<file path="src/rtl/bus_command_master.sv">
// Single-outstanding MemoryBus master for host register commands.
// One response per accepted request: read data, write ack or timeout.
//
// Ports:
//   clock, reset        clock and synchronous active-high reset
//   req*                host request channel (reqValid/reqReady handshake)
//   rsp*                host response channel (rspValid held until rspReady)
//   busy                high whenever the master is not idle
//   ms*                 master-to-slave request side of the MemoryBus
//   sm*                 slave-to-master response side of the MemoryBus
// The MemoryBus master modport is flattened into plain ms*/sm* ports.
module bus_command_master #(
  parameter int DATA_WIDTH    = 24,
  parameter int ADDRESS_WIDTH = 32,
  parameter int ID_WIDTH      = 8,
  parameter int TIMEOUT       = 1024
) (
  input  logic                     clock,
  input  logic                     reset,
  input  logic                     reqValid,
  output logic                     reqReady,
  input  logic [ADDRESS_WIDTH-1:0] reqAddress,
  input  logic                     reqWrite,
  input  logic [DATA_WIDTH-1:0]    reqData,
  output logic                     rspValid,
  input  logic                     rspReady,
  output logic [DATA_WIDTH-1:0]    rspData,
  output logic                     rspTimeout,
  output logic                     busy,
  output logic                     msValid,
  input  logic                     msTaken,
  output logic [ADDRESS_WIDTH-1:0] msAddress,
  output logic                     msWrite,
  output logic [DATA_WIDTH-1:0]    msData,
  output logic [ID_WIDTH-1:0]      msID,
  input  logic                     smValid,
  output logic                     smTaken,
  input  logic [DATA_WIDTH-1:0]    smData,
  input  logic [ID_WIDTH-1:0]      smID
);

  localparam int CW = (TIMEOUT > 1) ? $clog2(TIMEOUT) : 1;
  localparam logic [CW-1:0] TLAST = CW'(TIMEOUT - 1);

  typedef enum logic [1:0] {
    IDLE,
    ISSUE,
    WAIT_RSP,
    RESPOND
  } state_e;

  state_e                   state_q;
  logic [ADDRESS_WIDTH-1:0] addr_q;
  logic                     write_q;
  logic [DATA_WIDTH-1:0]    wdata_q;
  logic [ID_WIDTH-1:0]      id_q;
  logic [ID_WIDTH-1:0]      idcnt_q;
  logic [CW-1:0]            tcnt_q;
  logic [DATA_WIDTH-1:0]    rdata_q;
  logic                     tout_q;

  logic expired;
  logic sm_hit;

  assign expired = (tcnt_q == TLAST);
  assign sm_hit  = (state_q == WAIT_RSP) &&
                   smValid && (smID == id_q);

  // Every slave response is taken: the matching one in
  // WAIT_RSP is captured, anything else is drained.
  assign smTaken = smValid;

  assign reqReady   = (state_q == IDLE);
  assign busy       = (state_q != IDLE);
  assign msValid    = (state_q == ISSUE);
  assign rspValid   = (state_q == RESPOND);
  assign msAddress  = addr_q;
  assign msWrite    = write_q;
  assign msData     = wdata_q;
  assign msID       = id_q;
  assign rspData    = rdata_q;
  assign rspTimeout = tout_q;

  always_ff @(posedge clock) begin
    if (reset) begin
      state_q <= IDLE;
      addr_q  <= '0;
      write_q <= 1'b0;
      wdata_q <= '0;
      id_q    <= '0;
      idcnt_q <= '0;
      tcnt_q  <= '0;
      rdata_q <= '0;
      tout_q  <= 1'b0;
    end else begin
      unique case (state_q)
        IDLE: begin
          if (reqValid) begin
            addr_q  <= reqAddress;
            write_q <= reqWrite;
            wdata_q <= reqData;
            id_q    <= idcnt_q;
            tcnt_q  <= '0;
            state_q <= ISSUE;
          end
        end
        ISSUE: begin
          // A take on the expiry cycle still completes.
          if (msTaken) begin
            idcnt_q <= idcnt_q + ID_WIDTH'(1);
            tcnt_q  <= '0;
            if (write_q) begin
              rdata_q <= '0;
              tout_q  <= 1'b0;
              state_q <= RESPOND;
            end else begin
              state_q <= WAIT_RSP;
            end
          end else if (expired) begin
            // The abandoned ID is retired so a late
            // take cannot alias the next request.
            idcnt_q <= idcnt_q + ID_WIDTH'(1);
            rdata_q <= '0;
            tout_q  <= 1'b1;
            state_q <= RESPOND;
          end else begin
            tcnt_q <= tcnt_q + CW'(1);
          end
        end
        WAIT_RSP: begin
          if (sm_hit) begin
            rdata_q <= smData;
            tout_q  <= 1'b0;
            state_q <= RESPOND;
          end else if (expired) begin
            rdata_q <= '0;
            tout_q  <= 1'b1;
            state_q <= RESPOND;
          end else begin
            tcnt_q <= tcnt_q + CW'(1);
          end
        end
        RESPOND: begin
          if (rspReady) begin
            rdata_q <= '0;
            tout_q  <= 1'b0;
            state_q <= IDLE;
          end
        end
        default: state_q <= IDLE;
      endcase
    end
  end

endmodule

</file>
<file path="config.mk">
export PLATFORM = asap7
export DESIGN_NAME = bus_command_master
export DESIGN_NICKNAME = d
export VERILOG_FILES = /design/src/rtl/bus_command_master.sv
export SDC_FILE = /design/constraint.sdc
export NUM_CORES = 1
export LEC_CHECK = 0
export ABC_CLOCK_PERIOD_IN_PS = 320
export BUFFER_PORTS_ARGS = -buffer_cell BUFx3_ASAP7_75t_R
export CORE_UTILIZATION = 51
export CORNER = TC
export CTS_CLUSTER_DIAMETER = 8
export DETAILED_ROUTE_END_ITERATION = 16
export PLACE_DENSITY_LB_ADDON = 0.1
export SYNTH_ARGS = -nofsm -noshare
export SYNTH_HDL_FRONTEND = slang
export SYNTH_SLANG_ARGS = --single-unit
export TNS_END_PERCENT = 30
</file>
<file path="constraint.sdc">
# times in ps, capacitances in fF
create_clock -name clock -period 320 [get_ports clock]
set_input_delay 32 -clock clock [delete_from_list [all_inputs] [get_ports clock]]
set_output_delay 32 -clock clock [all_outputs]
set_load 0.5 [all_outputs]
</file>
==> results of run 1 <==
-- layout make-up --
cell class | instances | area (um2)
sequential | 110 | 32.1
inverter | 100 | 4.46
fill | 656 | 35.4
clock buffer | 15 | 1.81
clock inverter | 1 | 0.102
tap | 84 | 2.45
timing repair buffer | 306 | 25.5
multi-input combinational | 279 | 29.9
-- routing by layer --
metal | GRT usage | routed length (um)
M3 | 0.201 | 720
M6 | 0 | 0
M4 | 0.0409 | 181
M5 | 0.0455 | 102
M2 | 0.217 | 561
M7 | 0 | 0
-- cell families after synthesis --
group	count (synthesis)
XOR/XNOR	11
buffers and inverters	130
AND/OR/NAND/NOR	145
AO/OA/AOI/OAI	123
flip-flops	110
-- layout by cell type (no fill, tap or decap), drive strengths merged, types with 8 or more instances in the layout --
cell type / synthesis / final
AO21: 27 / 27
NAND2: 18 / 18
NOR2: 25 / 25
OR2: 65 / 65
AND3: 11 / 11
OA211: 70 / 70
DFFHQN: 110 / 110
OR3: 11 / 11
OAI21: 13 / 13
BUF: 30 / 321
INV: 100 / 101
XOR2: 11 / 11
AND2: 8 / 8
-- flip-flops by register name, indices dropped and copies added, names as in the netlist --
name        flops
rspData        24
tcnt_q         10
msID            8
idcnt_q         8
msWrite         1
msAddress      32
msData         24
rspTimeout      1
state_q         2
-- critical path, delay by kind of cell, from the launching register on --
family | cells | cell delay (ps)
AO/OA/AOI/OAI | 1 | 28
buffers and inverters | 2 | 70
flip-flops | 1 | 79
AND/OR/NAND/NOR | 2 | 75
-- power by group --
| group | switching (mW) | internal [mW] | total, mW |
|---|---|---|---|
| Combinational | 0.0927 | 0.149 | 0.242 |
| Sequential | 0.0125 | 0.444 | 0.457 |
| Clock | 0.129 | 0.104 | 0.233 |
-- stage by stage --
stage | instances | util | setup slack (ps)
2_1_floorplan | 519 | - | 34.1
3_3_place_gp | 772 | 0.657 | 34.2
3_5_place_dp | 772 | 0.657 | 28.1
4_1_cts | 892 | 0.730 | 25.1
5_1_grt | 895 | 0.731 | 16.1
6_report | 895 | 0.731 | 22.9
-- worst paths after layout --
check	from	endpoint	slack (ps)	cells past startpoint
max	state_q[1]	msData[7]	23	5
min	smData[6]	rspData[6]	4	3
max reg2reg	state_q[1]	msData[7]	23	5
min reg2reg	tcnt_q[3]	tcnt_q[3]	54	1
==> results.cfg, run 1 <==
[status]
status = complete, no violations

[setup_path]
start_kind = register
required_ps = 374
cp_slowest_stage_delay_ps = 79
end_kind = register
crit_type = register to register
critPathMaxFanout = 62
crit_arrival_ps = 351
cp_cell_sequence = BUFx3 -> AND3x1 -> BUFx6f -> OR2x2 -> OA211x2
slowest_stage = DFFHQNx1

[synth]
yosys.area.top_type = DFFHQNx1
ys.warnings.count = 1
synth.most_common_cell = DFFHQNx1
synth_area_leaders = DFFHQNx1 46%, OA211x2 12%, OR2x2 8.0%
synthCells = 519
synth_top_area_frac = 0.464
seq_area_frac_synth = 0.464
ys_dominant_reg_cell = DFFHQNx1
synth.distinct_cells = 33
synthSimpleGateAreaFrac = 0.204
ys_async_sr_fraction = 0
synth_fp_nets = 614
synth_compound_area_frac = 0.201
synth_comb_area_leader = simple AND/OR/NAND/NOR gates
synth_fa_ha_area_frac = 0
syn_avg_cell_area_um2 = 0.133
synth-seq-cells = 110
syn_area_um2 = 69.2
synthXorXnorAreaFrac = 0.0270
synthTopCellsByCount = 110 x DFFHQNx1, 97 x INVx1, 70 x OA211x2, 63 x OR2x2, 25 x BUFx2

[clock_network]
cts_tree = done
cts-buffers-inserted = 9
cts_hold_buf = 104
cts_setup_buffers = 0
ctsResizeCount = 0
root_buffer = BUFx4
cts.sinks = 110
clockBufferDepth = 2
clkTransAtPathRegs_ps = 30
clk_latency_ps = 67
cts_max_level = 3

[route]
dr.pass1.iters = 4
drc = 0
ant_nets = 0
routed_wl_mm = 1.56
drt-initial-drc-count = 142
post_drt_wl_per_cell_um = 1.75
vias = 5567
vias_per_cell = 6.22

[grt]
grt-ovfl-total = 0
grt_pass1_vias = 5373
grt_pass1_wl_mm = 2.45
grt_max_degree = 73
grtUsageTotal = 0.103

[power]
p_leak_nw = 93.9
p_per_area_nw_per_um2 = 9680
ir_drop_mv = 4.43
power_mw = 0.932

[floorplan]
num_rows = 42
dieArea_um2 = 186
die_x_um = 13.6
initial_core_util = 0.525
pin_count = 190
core_area_um2 = 132
die_y_um = 13.6

[timing]
grt_setup_unrepaired = no
tightest_slew_ps = 144
fin_crit_sh = 0.928
whs_ps = 3.58
fin_skew_ps = 4.82
finalSetupTns_ps = 0
finalSetupViolations = 0
slew_viol_final = 0
hold_viol = 0
slew_headroom = 0.548
fmax_mhz = 3370
period_needed_ps = 297

[job]
cap_violations = 0

[finish]
synthToLayoutAreaGrowth_pct = 39.2
diodes = 0
design_area_um2 = 96.3
final_layout_size_suffix_gt1_frac = 0.623
nets = 901

[hold_path]
hold_class = primary input to register

[placed_design]
portBuffers = 189
placed_area_um2 = 86.6
place_congestion = 0.570
dp_hpwl_mm = 1.10
Note: power is estimated with default switching activity, not from simulation.
==> run 2, diff against run 1 <==
--- a/config.mk
+++ b/config.mk
@@ -5,9 +5,9 @@
 export SDC_FILE = /design/constraint.sdc
 export NUM_CORES = 1
 export LEC_CHECK = 0
-export ABC_CLOCK_PERIOD_IN_PS = 320
+export ABC_CLOCK_PERIOD_IN_PS = 359
 export BUFFER_PORTS_ARGS = -buffer_cell BUFx3_ASAP7_75t_R
-export CORE_UTILIZATION = 51
+export CORE_UTILIZATION = 55
 export CORNER = TC
 export CTS_CLUSTER_DIAMETER = 8
 export DETAILED_ROUTE_END_ITERATION = 16
==> constraint.sdc (replaced) <==
# times in ps, capacitances in fF
create_clock -name clock -period 359 [get_ports clock]
set_input_delay 35.9 -clock clock [delete_from_list [all_inputs] [get_ports clock]]
set_output_delay 35.9 -clock clock [all_outputs]
set_load 0.5 [all_outputs]
==> run 2 against run 1 <==
Effect of this change:
- sequential power is 11% lower
- clock-buffer cell count stayed put
- first-iteration DRC count is 39% lower
- worst setup slack better by 11 ps
- via count is 1.4% lower
- sequential share of layout area is 0.82 points higher
- largest power group unchanged
- largest cell class unchanged
==> results.cfg, run 2 (synthesis gave the netlist of run 1 again) <==
[finish]
instances_no_fill = 867
utilization = 0.759
diodes = 0
synthToLayoutAreaGrowth_pct = 35.8
largest_reg_flops = 32
layout_commonest_cell = BUFx3
final_cell_mix = 192 x BUFx3, 110 x DFFHQNx1, 96 x INVx1
final_layout_size_suffix_gt1_frac = 0.610
fill_cells = 614
nets = 876

[timing]
fmax_mhz = 3080
period_needed_ps = 325
tightest_slew_ps = 168
grt_setup_unrepaired = no
slew_headroom = 0.475
fin_crit_sh = 0.904
slew_viol_final = 0
fin_skew_ps = 4.44
finalSetupTns_ps = 0
hold_viol = 0
whs_ps = 3.54
finalSetupViolations = 0

[setup_path]
cp_num_cells = 7
r2r_end = rspData[11]
cp_cell_sequence = INVx3 -> AND5x2 -> AO31x2 -> AO211x2 -> BUFx6f -> NOR2x2 -> AO21x2
end_kind = register
reg2regPathDepth = 7
required_ps = 422
slowest_stage = DFFHQNx1
critPathMaxFanout = 13
r2r-start = state_q[1]
crit_arrival_ps = 388
worst-path-buf-inv = 2
crit_end = rspData[11]
crit_type = register to register
crit_start = state_q[1]
start_kind = register
cp_slowest_stage_delay_ps = 87
cp_top_family = compound AO/OA/AOI/OAI gates
rrSetupSlack_ps = 34

[route]
drc = 0
vias = 5489
wl_m4_um = 164
routed_wl_mm = 1.52
dr.pass1.iters = 3
dr_wl_m3_um = 692
post_drt_wl_per_cell_um = 1.75
vias_per_cell = 6.33
ant_nets = 0
drt-initial-drc-count = 86
wl_m2_um = 544

[power]
clkPwrFrac = 0.230
p_sw_frac = 0.252
pwr-share-seq = 0.507
p_leak_nw = 91.2
ir_drop_mv = 6.18
p_switching_mw = 0.202
p_int_mw = 0.601
p_per_area_nw_per_um2 = 8550
pwr-share-comb = 0.263

[grt]
grt_pass1_vias = 5227
grt-ovfl-total = 0
grt_max_degree = 77
grt_pass1_wl_mm = 2.43
grtUsageTotal = 0.106

[clock_network]
clkTransAtPathRegs_ps = 29
cts_max_level = 3
clk_latency_ps = 66
cts.sinks = 110
cts_tree = done
root_buffer = BUFx4
clockBufferDepth = 2
ctsResizeCount = 0
cts-buffers-inserted = 9

[floorplan]
die_x_um = 13.2
core_area_um2 = 124
die_y_um = 13.2
dieArea_um2 = 175
pin_count = 190
num_rows = 41
initial_core_util = 0.559

[placed_design]
portBuffers = 189
placedCellCount = 767
dp_hpwl_mm = 1.09
place_congestion = 0.546

[status]
status = complete, no violations

[hold_path]
hold_class = primary input to register

[job]
cap_violations = 0
-- run 2: worst min path at each step --
stage | endpoint | slack, ps | start | depth (start not counted)
final | rspData[14] | 4 | smData[14] | 3
after global routing | rspData[13] | 0.3 | smData[13] | 3
after CTS | rspData[2] | 2 | smData[2] | 3
after detailed placement | tcnt_q[3] | 54 | tcnt_q[3] | 1
after global placement | tcnt_q[3] | 53 | tcnt_q[3] | 1
after floorplan | state_q[1] | 31 | reset | 1
-- run 2: power by group through the flow --
stage | clock [mW] | combinational [mW] | sequential [mW]
floorplan | 0 | 0.128 | 0.421
finish | 0.185 | 0.211 | 0.407
global route | 0.196 | 0.221 | 0.409
detailed placement | 0 | 0.193 | 0.423
CTS | 0.186 | 0.211 | 0.407
global placement | 0 | 0.192 | 0.423
-- run 2: what timing repair did --
action                                 in CTS  in global routing
hold buffers                               84                  1
setup buffers                               0                  0
endpoints found under the hold margin      83                  1
-- run 2: through the flow --
step / setup WS, ps / area [um2] / power [mW]
after floorplan: 73.1 / 69.2 / 0.549
after global placement: 49.5 / 86.2 / 0.614
after detailed placement: 43.5 / 86.2 / 0.616
after CTS: 37.5 / 93.9 / 0.805
after global routing: 27.9 / 94.0 / 0.825
final: 34.3 / 94.0 / 0.803
-- run 2: layer usage --
metal	GRT usage	share of wire	vias up
M1	-	-	2180
M2	0.227	0.36	2813
M3	0.199	0.46	374
M4	0.0429	0.11	122
M5	0.0567	0.075	0
M6	0	0	0
M7	0	0	-
-- run 2: area by class of cell --
| cell class | count | area (um2) | share of cell area |
|---|---|---|---|
| Clock buffer | 15 | 1.57 | 0.0168 |
| Inverter | 100 | 4.46 | 0.0475 |
| Multi-Input combinational cell | 279 | 29.9 | 0.318 |
| Sequential cell | 110 | 32.1 | 0.341 |
| Tap cell | 82 | 2.39 | 0.0255 |
| Timing Repair Buffer | 281 | 23.6 | 0.251 |
-- run 2: tightest hold or removal path, stage by stage --
cell and delay [ps]:
BUFx2 15, BUFx3 16, AO21x1 19
==> run 3, diff against run 2 <==
--- a/config.mk
+++ b/config.mk
@@ -5,9 +5,9 @@
 export SDC_FILE = /design/constraint.sdc
 export NUM_CORES = 1
 export LEC_CHECK = 0
-export ABC_CLOCK_PERIOD_IN_PS = 359
+export ABC_CLOCK_PERIOD_IN_PS = 350
 export BUFFER_PORTS_ARGS = -buffer_cell BUFx3_ASAP7_75t_R
-export CORE_UTILIZATION = 55
+export CORE_UTILIZATION = 51
 export CORNER = TC
 export CTS_CLUSTER_DIAMETER = 8
 export DETAILED_ROUTE_END_ITERATION = 16
==> constraint.sdc (replaced) <==
# times in ps, capacitances in fF
create_clock -name clock -period 350 [get_ports clock]
set_input_delay 35 -clock clock [delete_from_list [all_inputs] [get_ports clock]]
set_output_delay 35 -clock clock [all_outputs]
set_load 0.5 [all_outputs]
==> run 3 against run 2 <==
Effect of this change:
- sequential share of layout area down 0.44 points
- combinational power grew 4%
- final cell count grew 1.6%
- register-to-register slack better by 2 ps
- core utilization shrank 3.6 points
- hold slack improved by 0.40 ps
- cell area is 1.3% higher
- die area grew 6.6%
- via count down 1.5%
- critical endpoint is now rspData[9]
- highest routed layer unchanged
==> results.cfg, run 3 (synthesis gave the netlist of run 1 again) <==
[status]
status = complete, no violations

[setup_path]
start_kind = register
end_kind = register
crit_type = register to register
crit_arrival_ps = 377
required_ps = 413
critPathMaxFanout = 10
slowest_stage = DFFHQNx1
cp_slowest_stage_delay_ps = 88
cp_cell_sequence = INVx3 -> AND5x2 -> AO31x2 -> AO211x2 -> BUFx6f -> NOR2x2 -> AO21x2

[grt]
globalRoutem3Util = 0.194
grtUsageTotal = 0.0999
grt_pass1_wl_mm = 2.40
use_m4 = 0.0422
busiest_layer = M2
grt_max_degree = 74
use_m2 = 0.214
grt_pass1_vias = 5278
grt-ovfl-total = 0

[placed_design]
dp_hpwl_mm = 1.09
placedCellCount = 768
portBuffers = 189
place_congestion = 0.561

[floorplan]
num_rows = 42
dieArea_um2 = 186
core_area_um2 = 132
die_y_um = 13.6
die_x_um = 13.6
initial_core_util = 0.525
pin_count = 190

[timing]
fmax_mhz = 3190
period_needed_ps = 314
tightest_slew_ps = 192
slew_headroom = 0.399
fin_crit_sh = 0.897
finalSetupViolations = 0
fin_skew_ps = 4.41
slew_viol_final = 0
hold_viol = 0
finalSetupTns_ps = 0
grt_setup_unrepaired = no

[route]
drt-initial-drc-count = 111
routed_wl_mm = 1.54
vias_per_cell = 6.14
vias = 5406
dr.pass1.iters = 3
ant_nets = 0
post_drt_wl_per_cell_um = 1.75
drc = 0

[finish]
fill_cells = 660
diodes = 0
largest_reg_flops = 32
layout_commonest_cell = BUFx3
nets = 888
synthToLayoutAreaGrowth_pct = 37.6
final_layout_size_suffix_gt1_frac = 0.616
instances_no_fill = 881
final_cell_mix = 191 x BUFx3, 110 x DFFHQNx1, 98 x BUFx2

[clock_network]
clk_latency_ps = 66
cts-buffers-inserted = 9
cts_setup_buffers = 0
clockBufferDepth = 2
cts_tree = done
cts.sinks = 110
clkTransAtPathRegs_ps = 30
cts_max_level = 3
root_buffer = BUFx4

[job]
cap_violations = 0

[power]
p_per_area_nw_per_um2 = 8930
power_mw = 0.850
ir_drop_mv = 4.13
p_leak_nw = 92.5

[hold_path]
hold_class = primary input to register
[run 3: changes by cell type in the layout (fill, tap and decap cells not counted), sizes merged]
cell  before  now
INV      100  104
BUF      296  304
[run 3: area by class of cell]
type	count	area, um2	area share
sequential	110	32.1	0.337
clock inverter	4	0.321	0.00337
tap	84	2.45	0.0257
inverter	100	4.46	0.0469
clock buffer	11	1.56	0.0164
multi-input combinational	279	29.9	0.314
timing repair buffer	293	24.4	0.257
[run 3: through the flow]
stage | hold slack (ps) | setup slack [ps] | util | cell area, um2
floorplan | 29.7 | 64.1 | - | 69.2
global placement | 51.9 | 50.5 | 0.654 | 86.2
detailed placement | 52.6 | 44.4 | 0.654 | 86.2
CTS | 0.00658 | 39.9 | 0.716 | 94.3
global route | 0.381 | 31.0 | 0.723 | 95.2
finish | 3.94 | 36.1 | 0.723 | 95.2
[run 3: per-layer routing]
layer / part of all wire / wire, um
M7: 0 / 0
M6: 0 / 0
M5: 0.060 / 92
M4: 0.11 / 167
M3: 0.47 / 717
M2: 0.37 / 562
[run 3: path summary, 6_finish.rpt]
path / startpoint / to / slack [ps] / cells past startpoint
max: state_q[1] / rspData[9] / 36 / 7
min: smData[2] / rspData[2] / 4 / 3
max reg2reg: state_q[1] / rspData[9] / 36 / 7
min reg2reg: tcnt_q[3] / tcnt_q[3] / 52 / 1
[run 3: worst max-delay path, delay by kind of cell, from the launching register on]
| family | cells | cell delay, ps |
|---|---|---|
| AOI/OAI and AO/OA | 3 | 102 |
| buffers and inverters | 2 | 64 |
| DFF | 1 | 88 |
| and+or+nand+nor | 2 | 52 |
[run 3: report_power, final]
group,leakage (nW),internal (mW),switching (mW)
clock network,2.46,0.0924,0.121
registers,24.6,0.406,0.0111
logic,65.5,0.135,0.0837
total,92.5,0.633,0.216
[run 3: repair_timing]
item | CTS | global route
hold buffers | 86 | 12
endpoints found under the hold margin | 82 | 12
gates resized for setup | 0 | 0
